$ cat src/rtl/muldiv_pkg.sv
`default_nettype none
// ============================================================================
//  Module      : muldiv_pkg
//  Description : Shared types and encodings for the RV32M/RV64M multiply/
//                divide unit: FSM state enum, main-control qualifiers and the
//                eight funct3 operation codes.
//  Revision    : 1.0 - initial release
// ============================================================================
package muldiv_pkg;

  typedef enum logic [1:0] {
    IDLE = 2'd0,
    MUL  = 2'd1,
    DIV  = 2'd2,
    DONE = 2'd3
  } md_state_e;

  localparam logic [6:0] F7_MULDIV   = 7'b0000001;
  localparam logic [1:0] ALUOP_RTYPE = 2'b10;

  localparam logic [2:0] F3_MUL    = 3'b000;
  localparam logic [2:0] F3_MULH   = 3'b001;
  localparam logic [2:0] F3_MULHSU = 3'b010;
  localparam logic [2:0] F3_MULHU  = 3'b011;
  localparam logic [2:0] F3_DIV    = 3'b100;
  localparam logic [2:0] F3_DIVU   = 3'b101;
  localparam logic [2:0] F3_REM    = 3'b110;
  localparam logic [2:0] F3_REMU   = 3'b111;

endpackage
`default_nettype wire

$ cat src/rtl/muldiv_unit_if.sv
`default_nettype none
// ============================================================================
//  Module      : muldiv_unit_if
//  Description : Request/response bundle between the EX stage and the
//                multiply/divide unit.
//                master : drives start, flush, ALUop, ALUctrl_f7/f3, op_a/b
//                slave  : drives md_sel, busy, done, result
//  Revision    : 1.0 - initial release
// ============================================================================
interface muldiv_unit_if #(
  parameter int XLEN = 32
);
  logic            start;
  logic            flush;
  logic [1:0]      ALUop;
  logic [6:0]      ALUctrl_f7;
  logic [2:0]      ALUctrl_f3;
  logic [XLEN-1:0] op_a;
  logic [XLEN-1:0] op_b;
  logic            md_sel;
  logic            busy;
  logic            done;
  logic [XLEN-1:0] result;

  modport master (
    output start, flush, ALUop, ALUctrl_f7, ALUctrl_f3, op_a, op_b,
    input  md_sel, busy, done, result
  );

  modport slave (
    input  start, flush, ALUop, ALUctrl_f7, ALUctrl_f3, op_a, op_b,
    output md_sel, busy, done, result
  );
endinterface
`default_nettype wire

$ cat src/rtl/md_iter_core.sv
`default_nettype none
// ============================================================================
//  Module      : md_iter_core
//  Description : Unsigned radix-2 iteration datapath. One {hi,lo} register
//                pair serves both operations:
//                  multiply - lo holds the multiplier, hi accumulates; each
//                             step adds the multiplicand and shifts right.
//                  divide   - lo holds the dividend/quotient, hi the partial
//                             remainder; each step is one restoring trial.
//                Outputs are the values *after* the current step, so the
//                owner can register a final result in the same cycle last_o
//                is high.
//  Ports       : clk, reset  - clock, synchronous active-high reset
//                load_i      - load magnitudes and counter (XLEN-1)
//                step_i      - perform one iteration, decrement counter
//                op_div_i    - op kind sampled at load (1 = divide)
//                mag_a_i/b_i - unsigned operand magnitudes
//                last_o      - current step is the final one
//                prod_o      - 2*XLEN product magnitude
//                quot_o/rem_o- quotient / remainder magnitudes
//  Revision    : 1.0 - initial release
// ============================================================================
module md_iter_core #(
  parameter int XLEN = 32
) (
  input  logic              clk,
  input  logic              reset,
  input  logic              load_i,
  input  logic              step_i,
  input  logic              op_div_i,
  input  logic [XLEN-1:0]   mag_a_i,
  input  logic [XLEN-1:0]   mag_b_i,
  output logic              last_o,
  output logic [2*XLEN-1:0] prod_o,
  output logic [XLEN-1:0]   quot_o,
  output logic [XLEN-1:0]   rem_o
);

  localparam int CNT_W = $clog2(XLEN);

  logic [CNT_W-1:0] cnt_q, cnt_d;
  logic [XLEN-1:0]  hi_q, hi_d, lo_q, lo_d, m_q, m_d;
  logic             op_div_q, op_div_d;

  logic [XLEN:0]    w_acc;
  logic [XLEN:0]    w_shift;
  logic [XLEN:0]    w_trial;
  logic [XLEN-1:0]  w_hi_step, w_lo_step;

  // One iteration of the selected algorithm.
  always_comb begin
    w_acc     = lo_q[0] ? ({1'b0, hi_q} + {1'b0, m_q}) : {1'b0, hi_q};
    w_shift   = {hi_q, lo_q[XLEN-1]};
    w_trial   = w_shift - {1'b0, m_q};
    w_hi_step = w_acc[XLEN:1];
    w_lo_step = {w_acc[0], lo_q[XLEN-1:1]};
    if (op_div_q) begin
      // Remainder stays below the divisor, so bit XLEN of the trial is a
      // reliable borrow flag.
      if (!w_trial[XLEN]) begin
        w_hi_step = w_trial[XLEN-1:0];
        w_lo_step = {lo_q[XLEN-2:0], 1'b1};
      end else begin
        w_hi_step = w_shift[XLEN-1:0];
        w_lo_step = {lo_q[XLEN-2:0], 1'b0};
      end
    end
  end

  always_comb begin
    cnt_d    = cnt_q;
    hi_d     = hi_q;
    lo_d     = lo_q;
    m_d      = m_q;
    op_div_d = op_div_q;
    if (load_i) begin
      cnt_d    = CNT_W'(XLEN - 1);
      hi_d     = '0;
      lo_d     = op_div_i ? mag_a_i : mag_b_i;
      m_d      = op_div_i ? mag_b_i : mag_a_i;
      op_div_d = op_div_i;
    end else if (step_i) begin
      cnt_d = cnt_q - CNT_W'(1);
      hi_d  = w_hi_step;
      lo_d  = w_lo_step;
    end
  end

  always_ff @(posedge clk) begin
    if (reset) begin
      cnt_q    <= '0;
      hi_q     <= '0;
      lo_q     <= '0;
      m_q      <= '0;
      op_div_q <= 1'b0;
    end else begin
      cnt_q    <= cnt_d;
      hi_q     <= hi_d;
      lo_q     <= lo_d;
      m_q      <= m_d;
      op_div_q <= op_div_d;
    end
  end

  assign last_o = (cnt_q == '0);
  assign prod_o = {w_hi_step, w_lo_step};
  assign quot_o = w_lo_step;
  assign rem_o  = w_hi_step;

endmodule
`default_nettype wire

$ cat src/rtl/muldiv_unit.sv
`default_nettype none
// ============================================================================
//  Module      : muldiv_unit
//  Description : Multi-cycle RV32M/RV64M multiply/divide unit beside the EX
//                ALU. Decodes its own select, converts signed operands to
//                magnitudes, iterates in md_iter_core, applies the sign
//                fix-up and pulses done for one cycle.
//                Divide-by-zero and signed overflow finish in one cycle.
//                Optional macro MULDIV_FAST_MUL_EN: multiplies use a single
//                combinational product registered at accept (one cycle).
//  Ports       : clk, reset - clock, synchronous active-high reset
//                bus (slave) - start/flush/ALUop/ALUctrl_f7/f3/op_a/op_b in,
//                              md_sel/busy/done/result out
//  Revision    : 1.0 - initial release
// ============================================================================
module muldiv_unit
  import muldiv_pkg::*;
#(
  parameter int XLEN = 32
) (
  input  logic          clk,
  input  logic          reset,
  muldiv_unit_if.slave  bus
);

  md_state_e        state_q, state_d;
  logic [2:0]       f3_q, f3_d;
  logic             neg_q, neg_d;
  logic [XLEN-1:0]  result_q, result_d;

  logic             w_md_sel, w_accept, w_busy, w_load;
  logic             w_sign_a, w_sign_b, w_neg;
  logic [XLEN-1:0]  w_mag_a, w_mag_b;
  logic             w_div0, w_ovf;
  logic [XLEN-1:0]  w_special_res, w_fast_res, w_final_res;

  logic             w_last;
  logic [2*XLEN-1:0] w_prod, w_prod_fix;
  logic [XLEN-1:0]  w_quot, w_rem, w_quot_fix, w_rem_fix;

  assign w_md_sel = (bus.ALUop == ALUOP_RTYPE) && (bus.ALUctrl_f7 == F7_MULDIV);
  assign w_busy   = (state_q == MUL) || (state_q == DIV);
  assign w_accept = bus.start && w_md_sel && !bus.flush &&
                    ((state_q == IDLE) || (state_q == DONE));

  // Operand a is signed for MULH/MULHSU/DIV/REM, operand b for MULH/DIV/REM.
  always_comb begin
    w_sign_a = 1'b0;
    w_sign_b = 1'b0;
    case (bus.ALUctrl_f3)
      F3_MULH, F3_DIV, F3_REM: begin
        w_sign_a = bus.op_a[XLEN-1];
        w_sign_b = bus.op_b[XLEN-1];
      end
      F3_MULHSU: w_sign_a = bus.op_a[XLEN-1];
      default: ;
    endcase
    // Remainder follows the dividend; everything else follows the xor.
    w_neg = (bus.ALUctrl_f3[2] && bus.ALUctrl_f3[1]) ? w_sign_a : (w_sign_a ^ w_sign_b);
  end

  assign w_mag_a = w_sign_a ? (-bus.op_a) : bus.op_a;
  assign w_mag_b = w_sign_b ? (-bus.op_b) : bus.op_b;

  assign w_div0 = bus.ALUctrl_f3[2] && (bus.op_b == '0);
  assign w_ovf  = bus.ALUctrl_f3[2] && !bus.ALUctrl_f3[0] &&
                  (bus.op_a == {1'b1, {(XLEN-1){1'b0}}}) && (bus.op_b == '1);

  always_comb begin
    if (w_div0) w_special_res = bus.ALUctrl_f3[1] ? bus.op_a : '1;
    else        w_special_res = bus.ALUctrl_f3[1] ? '0 : bus.op_a;
  end

`ifdef MULDIV_FAST_MUL_EN
  localparam bit FAST_MUL = 1'b1;
  logic [2*XLEN-1:0] w_fast_prod;
  always_comb begin
    w_fast_prod = {{XLEN{1'b0}}, w_mag_a} * {{XLEN{1'b0}}, w_mag_b};
    if (w_neg) w_fast_prod = -w_fast_prod;
    w_fast_res = (bus.ALUctrl_f3 == F3_MUL) ? w_fast_prod[XLEN-1:0]
                                            : w_fast_prod[2*XLEN-1:XLEN];
  end
`else
  localparam bit FAST_MUL = 1'b0;
  assign w_fast_res = '0;
`endif

  md_iter_core #(.XLEN(XLEN)) u_core (
    .clk      (clk),
    .reset    (reset),
    .load_i   (w_load),
    .step_i   (w_busy),
    .op_div_i (bus.ALUctrl_f3[2]),
    .mag_a_i  (w_mag_a),
    .mag_b_i  (w_mag_b),
    .last_o   (w_last),
    .prod_o   (w_prod),
    .quot_o   (w_quot),
    .rem_o    (w_rem)
  );

  assign w_prod_fix = neg_q ? (-w_prod) : w_prod;
  assign w_quot_fix = neg_q ? (-w_quot) : w_quot;
  assign w_rem_fix  = neg_q ? (-w_rem)  : w_rem;

  always_comb begin
    case (f3_q)
      F3_MUL:                       w_final_res = w_prod_fix[XLEN-1:0];
      F3_MULH, F3_MULHSU, F3_MULHU: w_final_res = w_prod_fix[2*XLEN-1:XLEN];
      F3_DIV, F3_DIVU:              w_final_res = w_quot_fix;
      default:                      w_final_res = w_rem_fix;
    endcase
  end

  always_comb begin
    state_d  = state_q;
    result_d = result_q;
    f3_d     = f3_q;
    neg_d    = neg_q;
    w_load   = 1'b0;
    case (state_q)
      IDLE, DONE: begin
        state_d = IDLE;
        if (w_accept) begin
          f3_d  = bus.ALUctrl_f3;
          neg_d = w_neg;
          if (w_div0 || w_ovf) begin
            state_d  = DONE;
            result_d = w_special_res;
          end else if (FAST_MUL && !bus.ALUctrl_f3[2]) begin
            state_d  = DONE;
            result_d = w_fast_res;
          end else begin
            w_load  = 1'b1;
            state_d = bus.ALUctrl_f3[2] ? DIV : MUL;
          end
        end
      end
      MUL, DIV: begin
        if (bus.flush) begin
          state_d = IDLE;
        end else if (w_last) begin
          state_d  = DONE;
          result_d = w_final_res;
        end
      end
      default: state_d = IDLE;
    endcase
  end

  always_ff @(posedge clk) begin
    if (reset) begin
      state_q  <= IDLE;
      f3_q     <= '0;
      neg_q    <= 1'b0;
      result_q <= '0;
    end else begin
      state_q  <= state_d;
      f3_q     <= f3_d;
      neg_q    <= neg_d;
      result_q <= result_d;
    end
  end

  assign bus.md_sel = w_md_sel;
  assign bus.busy   = w_busy;
  assign bus.done   = (state_q == DONE);
  assign bus.result = result_q;

endmodule
`default_nettype wire
$ cat src/flat_wrapper.sv
// flat-port wrapper written by rule: the top's interface ports become plain ports
module muldiv_unit_flat import muldiv_pkg::*;
#(
  parameter int XLEN = 32
)
  (clk, reset, bus_start, bus_flush, bus_ALUop, bus_ALUctrl_f7, bus_ALUctrl_f3, bus_op_a, bus_op_b, bus_md_sel, bus_busy, bus_done, bus_result);
  muldiv_unit_if #(.XLEN(XLEN)) bus_i ();
  input  logic clk;
  input  logic reset;
  input wire logic [$bits(bus_i.start)-1:0] bus_start;
  input wire logic [$bits(bus_i.flush)-1:0] bus_flush;
  input wire logic [$bits(bus_i.ALUop)-1:0] bus_ALUop;
  input wire logic [$bits(bus_i.ALUctrl_f7)-1:0] bus_ALUctrl_f7;
  input wire logic [$bits(bus_i.ALUctrl_f3)-1:0] bus_ALUctrl_f3;
  input wire logic [$bits(bus_i.op_a)-1:0] bus_op_a;
  input wire logic [$bits(bus_i.op_b)-1:0] bus_op_b;
  output wire logic [$bits(bus_i.md_sel)-1:0] bus_md_sel;
  output wire logic [$bits(bus_i.busy)-1:0] bus_busy;
  output wire logic [$bits(bus_i.done)-1:0] bus_done;
  output wire logic [$bits(bus_i.result)-1:0] bus_result;
  assign bus_i.start = bus_start;
  assign bus_i.flush = bus_flush;
  assign bus_i.ALUop = bus_ALUop;
  assign bus_i.ALUctrl_f7 = bus_ALUctrl_f7;
  assign bus_i.ALUctrl_f3 = bus_ALUctrl_f3;
  assign bus_i.op_a = bus_op_a;
  assign bus_i.op_b = bus_op_b;
  assign bus_md_sel = bus_i.md_sel;
  assign bus_busy = bus_i.busy;
  assign bus_done = bus_i.done;
  assign bus_result = bus_i.result;
  muldiv_unit #(.XLEN(XLEN)) u_core (.clk(clk), .reset(reset), .bus(bus_i));
endmodule
$ cat config.mk
export PLATFORM = asap7
export DESIGN_NAME = muldiv_unit_flat
export DESIGN_NICKNAME = d
export VERILOG_FILES = /design/src/rtl/muldiv_pkg.sv /design/src/rtl/muldiv_unit_if.sv /design/src/rtl/md_iter_core.sv /design/src/rtl/muldiv_unit.sv /design/src/flat_wrapper.sv
export SDC_FILE = /design/constraint.sdc
export NUM_CORES = 1
export LEC_CHECK = 0
export BUFFER_PORTS_ARGS = -buffer_cell BUFx4_ASAP7_75t_R
export CAP_MARGIN = 20
export CORE_MARGIN = 1
export CORE_UTILIZATION = 30
export CORNER = BC
export CTS_BUF_LIST = BUFx4_ASAP7_75t_R BUFx8_ASAP7_75t_R
export DETAILED_ROUTE_END_ITERATION = 10
export REMOVE_ABC_BUFFERS = 1
export SYNTH_ARGS = -nofsm -noshare
export SYNTH_HDL_FRONTEND = slang
export SYNTH_SLANG_ARGS = --single-unit
$ cat constraint.sdc
# times in ps, capacitances in fF
create_clock -name clk -period 530 [get_ports clk]
set_input_delay 0 -clock clk [delete_from_list [all_inputs] [get_ports clk]]
set_output_delay 0 -clock clk [all_outputs]
set_load 0.5 [all_outputs]
# ---- Word level (Yosys, flattened, before mapping)
# Cells that the tools add are included.
# W data, S select, Z words.
dict set report classes {
  addsub 8
  n_mul 0
  div_mod_pow 0
  order_cmp 0
  eq_ne 21
  n_shift 0
  mux 37
  n_bitwise 1
  n_reduce_logical 28
}
# op count
set op_table {}
lappend op_table {{$mux W32} 18}
lappend op_table {{$neg A32 Y32} 4}
lappend op_table {{$pmux W32 S3} 1}
lappend op_table {{$eq A32 B32 Y1 const B} 2}
lappend op_table {{$mux W64} 1}
lappend op_table {{$neg A64 Y64} 1}
lappend op_table {{$pmux W32 S2} 1}
lappend op_table {{$add A32 B32 Y33} 1}
lappend op_table {{$mux W33} 1}
lappend op_table {{$sub A33 B32 Y33} 1}
lappend op_table {{$logic_not A32 Y1} 1}
lappend op_table {{$eq A3 B3 Y1 const B} 4}
lappend op_table {{$mux W2} 5}
lappend op_table {{$mux W5} 2}
lappend op_table {{$eq A3 B2 Y1 const B} 3}
lappend op_table {{$logic_and A1 B1 Y1} 9}
lappend op_table {{$reduce_or A2 Y1} 4}
lappend op_table {{$eq A7 B1 Y1 const B} 1}
lappend op_table {{$mux W1} 7}
lappend op_table {{$eq A2 B2 Y1 const B} 3}
lappend op_table {{$eq A3 B1 Y1 const B} 2}
lappend op_table {{$reduce_or A3 Y1} 2}
lappend op_table {{$logic_not A5 Y1} 1}
lappend op_table {{$sub A5 B1 Y5 const B} 1}
lappend op_table {{other kinds (14)} 19}
dict set report word_totals {
  ff_bits 140
  latch_bits 0
  mem_bits_rw 0
  rom_bits 0
  inputBits 80
  output_inout_bits 35
  elab_cells 104
  mem_count 0
}

# ---- Logic depth before layout (Yosys ltp)
# Gate-level depths: netlist of the first run.
dict set report depth {
  ltp_word 9
  depth_mapped 22
  depth_no_buf 17
}

# ---- Cells and area by module
# From an unflattened synthesis of the first run, not the netlist that was laid out.
dict set report unflattened {
  cells_unflattened 2781
  hier_area_um2 318.311
}
# module instances cells_each area_per_inst_um2 seq_area_each_um2
set by_module_without_submodules {}
lappend by_module_without_submodules {md_iter_core 1 1681 189.700 29.743}
lappend by_module_without_submodules {muldiv_unit 1 1100 128.610 11.081}

# ---- Worst setup path before layout of the first run
# No wires, ideal clock.
dict set report synth_path {
  kind {register -> register}
  startpoint {reg u_core.u_core.m_q[0]}
  endpoint {reg u_core.result_q[31], in the netlist u_core.bus.result[31]}
  setup_ps 15.1
  arrival_ps 494.5
  required_time_ps 514.9
  setup_slack_ps 20.3
  stages_incl_launch_ff 22
  path_buffers 4
  synth_period_minus_slack_ps 509.7
  cell_sequence {DFFHQNx1 BUFx2 INVx1 AND2x2 FAx1 MAJx2 OA211x2 OA21x2 BUFx2 NOR3x1 OA21x2 BUFx2 XNOR2x2 BUFx2 NAND2x1 AO22x1 AND4x1 AND5x1 AO31x2 XOR2x2 AND2x2 OA31x2}
}
dict set report synth_via {
  elab_chain_cells 9
  word_cells_on_any_way 17
  cone_classes {add/sub: 5; mux: 12}
}
# element line_no
set synth_lines {}
lappend synth_lines {{from (decl)} md_iter_core.sv:42} ;# logic [XLEN-1:0] hi_q, hi_d, lo_q, lo_d, m_q, m_d;
lappend synth_lines {{from (signal assigned)} md_iter_core.sv:100} ;# m_q <= m_d;
lappend synth_lines {{$sub A33 B32 Y33 or $add A32 B32 Y33 (tied branches)} {md_iter_core.sv:54, md_iter_core.sv:52}}
lappend synth_lines {{$mux W1, or another cell as far along} md_iter_core.sv:60} ;# if (!w_trial[XLEN]) begin
lappend synth_lines {{$mux W32} md_iter_core.sv:57} ;# if (op_div_q) begin
lappend synth_lines {{$neg A64 Y64, or another cell as far along} muldiv_unit.sv:102} ;# assign w_prod_fix = neg_q ? (-w_prod) : w_prod;
lappend synth_lines {{$mux W64, or another cell as far along} muldiv_unit.sv:102}
lappend synth_lines {{$pmux W32 S3 (*)} muldiv_unit.sv:107} ;# case (f3_q)
lappend synth_lines {{$mux W32 (*)} muldiv_unit.sv:142} ;# end else if (w_last) begin
lappend synth_lines {{$mux W32 (*)} muldiv_unit.sv:140} ;# if (bus.flush) begin
lappend synth_lines {{$pmux W32 S2 (*)} muldiv_unit.sv:121} ;# case (state_q)
lappend synth_lines {{to (signal assigned)} muldiv_unit.sv:161} ;# result_q <= result_d;
lappend synth_lines {{to (decl)} muldiv_unit.sv:29} ;# logic [XLEN-1:0] result_q, result_d;
# Every way passes the cells marked *; elsewhere a longest branch is shown, timed or not. The select of a mux whose other input is x is not followed.
# A chain may end at the register's enable or synchronous reset.

# ---- Final worst setup path of the first run
dict set report layout_path {
  startpoint {reg u_core.u_core.m_q[0]}
  endpoint {reg u_core.result_q[30], in the netlist u_core.bus.result[30]}
}
# The elaborated chain is that of the path after synthesis.

==> results.md, run 1 <==
* Post-CTS Resized at 0
* TritonCTS clock tree: done
* Synthesized netlist cell count at 2514
* Synthesized area at 291 um^2
* Cts bufs inserted at 17
* Post-layout power at 0.958 mW
* CP endpoint kind: register
* Register area share after synthesis at 14.0%
* Hold WS at 3.87 ps
* Main combinational cell family by area after synthesis: compound AO/OA/AOI/OAI gates
* All-Layer GR Usage at 9.94%
* DRC at 0
* VDD IR max at 1.82 mV
* Die width at 33.1 um
* Via density at 8.70
* Vias in the first global route at 21400
* Area delta synth->final at 8.08%
* Reg2reg start: u_core.u_core.m_q[0]
* Worst slew margin at 27.8%
* Clock sink total at 140
* IO Port Bufs at 114
* # diodes at 0
* Share of cells above drive strength 1 at 49.0%
* Area of the core at 966 um^2
* TNS Setup at 0 ps
* DR vias at 25300
* First-pass DRT Iterations at 6
* DIE AREA at 0.00110 mm^2
* R2R depth at 18
* FF-to-FF setup slack at 16 ps
* Largest net degree at the start of global routing at 117
* Worst Path Arrival at 559 ps
* M3 Track Usage GR at 19.5%
* Hold Path Class: input port to register
* Fmax at 1940 MHz
* Most common cell after layout, fill and taps aside: AO21x1
* Post-synthesis adder-cell area fraction at 2.80%
* Global-route wire length before repair at 13500 um
* Die height at 33.1 um
* P per Cell Area at 3040 mW/mm^2
* Post-synth cell types at 44
* Final Slew Violations at 0
* YS warnings at 1
* RSZ-0062 raised after global routing: no
* Area leader, netlist: DFFHQNx1
* # hold bufs at CTS at 57
* Busiest grt layer: M2
* Final Hold Fails at 0
* # H-tree levels at 4
* GRT Residual Overflow at 0
* Status: finished clean
* FF+latch count, synth at 140
* Ports at 115
* Top cell type's share of synthesized area at 14.0%
* Routed length per placed instance at 3.24 um
* Nets at 2683
* Crit Path Max Fanout at 13
* Xor/xnor cell area share of the yosys netlist at 13.8%
* Final Skew at 4.02 ps
* Final setup viols at 0
* Syn avg cell area at 0.116 um^2
* Critical Path Sink: u_core.bus.result[30]
* Static leakage at 248 nW
* Starting density of the core at 30.1%
* Crit Reg-Reg Endpoint: u_core.bus.result[30]
* DRT antenna net count at 0
* Compound-Gate Fraction of Synth Area at 32.7%
* Clock Tree Buf Depth at 2
* GR Util M2 at 24.5%
* Max capacitance violation total at 0
* HPWL after DPL at 7310 um
* Root cell of the clock tree: BUFx8
* Worst-skew pair later-pin latency at 53 ps
* Hold_sp: bus_op_b[7]
* Post-route minimum period at 514 ps
* Slew @ Worst Pin at 231 ps
* Row count at 115
* Final GP Congestion at 0.599
* Simple-gate share of the synthesized area at 29.3%
* CTS clk-pin slew, worst paths at 15 ps
* DRT iter0 DRCs at 560
* Final Util at 32.6%
* CP required at 574 ps
* Routed WL at 9400 um
* CP startpoint: u_core.u_core.m_q[0]
* Synth top area cells: DFFHQNx1 (14%), XNOR2x2 (9.9%), AO21x1 (6.3%)
* Crit path kind: register to register
* GR Util M4 at 2.86%
* Postcts setup bufs at 0
* Tcrit/Tclk final at 97.0%
* Most frequent cells in the layout: AO21x1 (210), AND2x2 (207), XNOR2x2 (180)
* Startpoint Class: register
-- cell usage after synthesis, drive strengths merged --
master / number
AOI22: 11
OA222: 6
NAND2: 167
AND3: 100
NAND3: 8
BUF: 211
NOR2: 95
AO221: 43
AND5: 19
AO32: 30
OR2: 95
OR5: 14
OAI21: 30
DFFHQN: 140
AO211: 4
OAI22: 10
XOR2: 70
OA22: 24
NOR3: 17
AOI221: 5
OA21: 130
AOI21: 42
AND4: 72
AO33: 1
AOI211: 44
OA221: 4
AND2: 209
AO31: 14
AO21: 212
FA: 2
INV: 133
OA211: 151
AO22: 19
MAJ: 59
XNOR2: 180
OA31: 16
OR3: 85
OR4: 42
-- worst max-delay path: stages, from the launching register on --
cell      delay, ps
DFFHQNx1         39
INVx1            11
AND2x2           17
FAx1             21
MAJx2            27
OA211x2          31
OA21x2           29
OR3x1            27
AO21x1           33
BUFx3            29
AOI21x1          12
OR4x1            16
AND5x1           55
AND2x2           32
AND5x1           31
AND5x1           34
OR2x2            16
AO221x1          18
AO32x1           17
-- state kept, by name, indices dropped and copies added, names as in the netlist --
signal	count
u_core.u_core.cnt_q	5
u_core.u_core.m_q	32
u_core.neg_q	1
u_core.state_q	2
u_core.u_core.op_div_q	1
u_core.bus.result	32
u_core.u_core.lo_q	32
u_core.f3_q	3
u_core.u_core.hi_q	32
-- how the worst min path moves through the flow --
stage / depth (start not counted) / end / slack [ps]
2_1_floorplan: 1 / u_core.bus.result[13] / -5
3_3_place_gp: 2 / u_core.state_q[1] / 18
3_5_place_dp: 2 / u_core.state_q[1] / 18
4_1_cts: 5 / u_core.u_core.lo_q[7] / 0.3
5_1_grt: 5 / u_core.u_core.lo_q[10] / 2
6_report: 5 / u_core.u_core.lo_q[7] / 4
-- kinds of logic after synthesis --
group | Yosys count
DFF | 140
AOI/OAI and AO/OA | 796
buffers and inverters | 344
and+or+nand+nor | 923
adders and majority gates | 61
xor gates and xnor gates | 250
-- stage by stage --
step                      area, um^2  instances  setup WS, ps
after global routing             315       2902          4.23
after CTS                        315       2902          22.7
after global placement           305       2811          18.0
final                            315       2902          15.6
after detailed placement         306       2813          14.1
after floorplan                  275       2303          -251
-- power by group --
part	total, mW	switching (mW)	leakage [nW]	internal (mW)
Clock	0.361	0.188	3.64	0.173
Sequential	0.399	0.000439	23.2	0.398
Combinational	0.198	0.0986	221	0.0992
-- per-layer routing --
layer / wire length [um] / vias up
M1: - / 9249
M2: 3770 / 14200
M3: 4450 / 1684
M4: 1050 / 120
M5: 131 / 0
M6: 0 / 0
M7: 0 / -
-- layout make-up --
type	instances	area (um^2)
clock buffer	20	3.28
clock inverter	12	1.50
fill	4639	651
inverter	133	5.86
multi-input combinational	2030	229
sequential	140	40.9
tap	288	8.40
timing repair buffer	279	25.9
Note: power is estimated with default switching activity, not from simulation.
==> run 2: changes to the inputs <==
CORE_UTILIZATION = 25   (was 30)
CTS_CLUSTER_SIZE = 14   (was default)
==> run 2 against run 1 <==
  * Final cell count grew 0.96%
  * Final area is 0.10% higher
  * Non-clock buffer count did not move
  * Fmax is 1.2% higher
  * First-iteration DRC count increased by 17%
  * Sequential power about the same
  * Largest power group unchanged
==> results.md, run 2 (synthesized netlist as in run 1, its figures left out) <==
* Sequential power share at 41.4%
* Most used cell, CP: AND5x1
* HPWL after DPL at 7410 um
* DR vias at 25400
* CTS clk-pin slew, worst paths at 14 ps
* Max capacitance violation total at 0
* CP required at 575 ps
* Final Skew at 6.06 ps
* RSZ-0062 raised after global routing: no
* DRT iter0 DRCs at 655
* IO Port Bufs at 114
* Final Slew Violations at 0
* TritonCTS clock tree: done
* R2R depth at 18
* WL M4 at 1160 um
* Area delta synth->final at 8.19%
* P per Cell Area at 3060 mW/mm^2
* Final Hold Fails at 0
* Setup WS pre-CTS at 20.5 ps
* Via density at 8.67
* Most common cell after layout, fill and taps aside: AO21x1
* Largest net degree at the start of global routing at 117
* Crit-path slowest cell: AND5x1
* DRT antenna net count at 0
* Fmax at 1970 MHz
* Switching Share at 30.0%
* Hold Path Class: input port to register
* Status: finished clean
* Root cell of the clock tree: BUFx8
* DIE AREA at 0.00130 mm^2
* All-Layer GR Usage at 8.45%
* DRC at 0
* CP endpoint kind: register
* Nets at 2683
* Post-route minimum period at 508 ps
* Crit Path Max Fanout at 19
* Clock sink total at 140
* Worst slew margin at 8.31%
* Row count at 126
* Post-DP Area at 306 um^2
* Share of cells above drive strength 1 at 49.0%
* Most frequent cells in the layout: AO21x1 (210), AND2x2 (207), XNOR2x2 (180)
* Slowest stage delay, CP at 52 ps
* Final setup viols at 0
* Startpoint Class: register
* M3 WL at 4460 um
* Logic pwr share at 20.6%
* Routed length per placed instance at 3.24 um
* VDD IR max at 1.91 mV
* Routed WL at 9490 um
* M3 Track Usage GR at 16.5%
* Worst-skew pair later-pin latency at 56 ps
* TNS Setup at 0 ps
* Tcrit/Tclk final at 95.9%
* Crit path kind: register to register
* Die width at 36.1 um
* Global-route wire length before repair at 13500 um
* Slew @ Worst Pin at 293 ps
* Cts bufs inserted at 17
* Final GP Congestion at 0.612
* Busiest grt layer: M2
* NetSw at 0.289 mW
* Post-layout power at 0.964 mW
* Die height at 36.1 um
* Critical-path cell list: INVx1 -> AND2x2 -> FAx1 -> MAJx2 -> OA211x2 -> OA21x2 -> NOR3x1 -> OA21x2 -> BUFx3 -> OR3x1 -> AND4x1 -> AND3x1 -> AND5x1 -> AND5x1 -> AND5x1 -> OR2x2 -> AO221x1 -> AO32x1
* First-pass DRT Iterations at 7
* M2 wire length at 3720 um
* Area of the core at 0.00116 mm^2
* Final instance area at 315 um^2
* Static leakage at 247 nW
* GR Util M2 at 20.5%
* Power Internal at 0.674 mW
* Starting density of the core at 25.1%
* Clock Tree Buf Depth at 2
* GR Util M4 at 2.83%
* Vias in the first global route at 21500
* Ports at 115
* Worst Path Arrival at 553 ps
* Clk pwr share at 38.1%
* Final worst slack at 21.7 ps
* Postcts setup bufs at 0
* # diodes at 0
* # H-tree levels at 4
* GRT Residual Overflow at 0
* Hold depth at 5
## run 2: cell types whose count changed in the layout (fill, tap and decap cells not counted), sizes merged
cell,change
CKINVDC,-1
INV,+1
## run 2: layout make-up
type | instances | area [um^2]
Timing Repair Buffer | 279 | 25.5
Clock inverter | 12 | 1.31
Tap cell | 316 | 9.21
Clock buffer | 20 | 3.35
Fill cell | 5360 | 844
Inverter | 133 | 5.86
Multi-Input combinational cell | 2030 | 229
Sequential cell | 140 | 40.9
## run 2: path summary, 6_finish.rpt
check | slack, ps | start | to
max | 22 | u_core.u_core.m_q[0] | u_core.bus.result[30]
min | 3 | bus_op_b[19] | u_core.u_core.m_q[19]
max reg2reg | 22 | u_core.u_core.m_q[0] | u_core.bus.result[30]
min reg2reg | 38 | u_core.u_core.lo_q[4] | u_core.u_core.lo_q[4]
## run 2: worst max-delay path, delay by kind of cell, from the launching register on
kind | cells | cell delay, ps
and+or+nand+nor | 9 | 243
AOI/OAI and AO/OA | 5 | 120
adders and majority gates | 2 | 49
DFF | 1 | 39
buffers and inverters | 2 | 37
## run 2: per-layer routing
layer | up-vias | part of all wire (%)
M1 | 9249 | -
M2 | 14200 | 39
M3 | 1831 | 47
M4 | 123 | 12
M5 | 2 | 1.6
M6 | 0 | 0
M7 | - | 0
## run 2: repair_timing
item | 4_1_cts | 5_1_grt
hold buffers | 57 | 0
endpoints found under the hold margin | 70 | 0
gates resized for setup | 0 | 0
## run 2: power groups by stage
stage / registers (mW) / logic, mW / clock network [mW]
floorplan: 0.413 / 0.118 / 0
global placement: 0.412 / 0.188 / 0
detailed placement: 0.412 / 0.187 / 0
CTS: 0.399 / 0.197 / 0.368
global route: 0.399 / 0.205 / 0.380
finish: 0.399 / 0.198 / 0.367
## run 2: through the flow
step | util (%) | instances | hold slack (ps)
2_1_floorplan | - | 2303 | -5.27
6_report | 27.2 | 2930 | 3.09
4_1_cts | 27.2 | 2930 | 0.0159
5_1_grt | 27.2 | 2930 | 0.372
3_5_place_dp | 26.4 | 2841 | 33.4
3_3_place_gp | 26.4 | 2840 | 33.6
==> run 3: changes to the inputs <==
RECOVER_POWER = 100   (was default)
==> run 3 against run 2 <==
  * The run now ends with capacitance limit, slew limit unresolved
  * Power is essentially flat
  * Fmax up 0.26%
  * Via count increased by 0.40%
  * Worst hold slack got worse by 0.24 ps
  * Largest cell class unchanged
  * Largest power group unchanged
==> results.md, run 3 (synthesized netlist as in run 1, its figures left out) <==
* Status: complete, but fails checks
* Failing checks: capacitance limit, slew limit
* Final GP Congestion at 0.612
* Final Slew Violations at 117
* Setup WS pre-CTS at 20.5 ps
* Area delta synth->final at 8.07%
* Root cell of the clock tree: BUFx8
* Hold Path Class: input port to register
* Post-CTS Resized at 0
* Postcts setup bufs at 0
* Worst-skew pair later-pin latency at 56 ps
* All-Layer GR Usage at 8.45%
* Die width at 36.1 um
* Static leakage at 246 nW
* Nets at 2683
* Share of cells above drive strength 1 at 48.9%
* DRC at 0
* Fill cell count at 5364
* DIE AREA at 0.00130 mm^2
* Clock Tree Buf Depth at 2
* Crit path kind: input port to register
* DRT iter0 DRCs at 695
* Crit path max-delay family: simple AND/OR/NAND/NOR gates
* Die height at 36.1 um
* Global-route wire length before repair at 13500 um
* CP required at 571 ps
* P per Cell Area at 3070 mW/mm^2
* Tcrit/Tclk final at 95.7%
* Crit Path Max Fanout at 26
* Routed length per placed instance at 3.24 um
* RSZ-0062 raised after global routing: no
* DR vias at 25500
* Register area at 40.9 um^2
* Area occupied by multi-input gates at 229 um^2
* Post-layout power at 0.964 mW
* Final Skew at 6.43 ps
* Most used cell, CP: OR5x1
* Worst slew margin at -51.6%
* Critical-path cell list: BUFx2 -> BUFx4 -> OR5x1 -> OR5x1 -> OR2x2 -> OR5x1 -> OR4x1 -> OR3x1 -> OR4x1 -> OR5x1 -> OR5x1 -> INVx1 -> AO21x1 -> OR2x2 -> INVx1 -> OA211x2 -> BUFx2 -> AOI211x1
* DRT antenna net count at 0
* Final setup viols at 0
* Max capacitance violation total at 1
* Slew @ Worst Pin at 485 ps
* Most frequent cells in the layout: AO21x1 (211), AND2x2 (207), XNOR2x2 (180)
* Largest net degree at the start of global routing at 117
* Slowest stage delay, CP at 59 ps
* # hold bufs at CTS at 57
* Area of the core at 0.00116 mm^2
* WL M4 at 1140 um
* Ports at 115
* # diodes at 0
* Crit-path slowest cell: OA211x2
* M2 wire length at 3730 um
* HPWL after DPL at 7410 um
* Starting density of the core at 25.1%
* CTS clk-pin slew, worst paths at 14 ps
* Vias in the first global route at 21500
* Via density at 8.71
* M3 WL at 4460 um
* IO Port Bufs at 114
* Row count at 126
* Clock sink total at 140
* Worst Path Buf+Inv at 5
* TritonCTS clock tree: done
* Worst Path Arrival at 548 ps
* CP endpoint kind: register
* VDD IR max at 1.91 mV
* Fmax at 1970 MHz
* First-pass DRT Iterations at 4
* Post-route minimum period at 507 ps
* Final Hold Fails at 0
* Startpoint Class: input port
* Routed WL at 9500 um
* Most common cell after layout, fill and taps aside: AO21x1
* # H-tree levels at 4
* GRT Residual Overflow at 0
* Cts bufs inserted at 17
* Final worst slack at 23.0 ps
## run 3: cell types whose count changed in the layout (fill, tap and decap cells not counted)
cell / delta
AO21x1: +1
BUFx3: -11
BUFx6f: -2
INVx2: -2
INVx1: +2
AO21x2: -1
BUFx2: +13
## run 3: worst paths after layout
path	slack (ps)	start	depth (start not counted)	to
setup / recovery	23	bus_op_b[0]	18	u_core.u_core.m_q[20]
hold / removal	3	bus_op_b[19]	5	u_core.u_core.m_q[19]
setup reg to reg	25	u_core.u_core.m_q[0]	18	u_core.bus.result[30]
hold reg to reg	38	u_core.u_core.lo_q[4]	1	u_core.u_core.lo_q[4]
## run 3: where the power goes
group / internal (mW) / total (mW) / switching, mW / leakage (nW)
Sequential: 0.398 / 0.399 / 0.000435 / 23.2
Combinational: 0.0988 / 0.198 / 0.0992 / 219
Clock: 0.177 / 0.367 / 0.190 / 3.74
Total: 0.674 / 0.964 / 0.290 / 246
## run 3: layer usage
metal	part of all wire, %	track usage, %
M6	0.032	0
M2	39	20.5
M4	12	2.83
M7	0	0
M3	47	16.5
M5	1.7	1.20
## run 3: layout make-up
type | count | area share (%)
clock buffers | 20 | 1.07
clock inverters | 12 | 0.417
inverters | 133 | 1.85
multi-input cells | 2030 | 72.7
flip-flops and latches | 140 | 13.0
well taps | 316 | 2.93
repair buffers | 279 | 8.02
## run 3: worst reg2reg max path, stage by stage, from the launching register on
cell      delay [ps]
DFFHQNx1          39
INVx1             11
AND2x2            18
FAx1              22
MAJx2             28
OA211x2           31
OA21x2            31
NOR3x1            14
OA21x2            22
BUFx3             26
OR3x1             20
AND4x1            27
AND3x1            32
AND5x1            53
AND5x1            36
AND5x1            34
OR2x2             17
AO221x1           18
AO32x1            18
## run 3: per-stage QoR
step           cell area (um^2)  cells  TNS (ps)  hold WS [ps]  utilization [%]
6_report                    315   2930         0          2.85             27.1
5_1_grt                     315   2930         0         0.372             27.1
4_1_cts                     315   2930         0        0.0159             27.2
3_5_place_dp                306   2841         0          33.4             26.4
3_3_place_gp                306   2840         0          33.6             26.4
2_1_floorplan               275   2303    -14911         -5.27                -
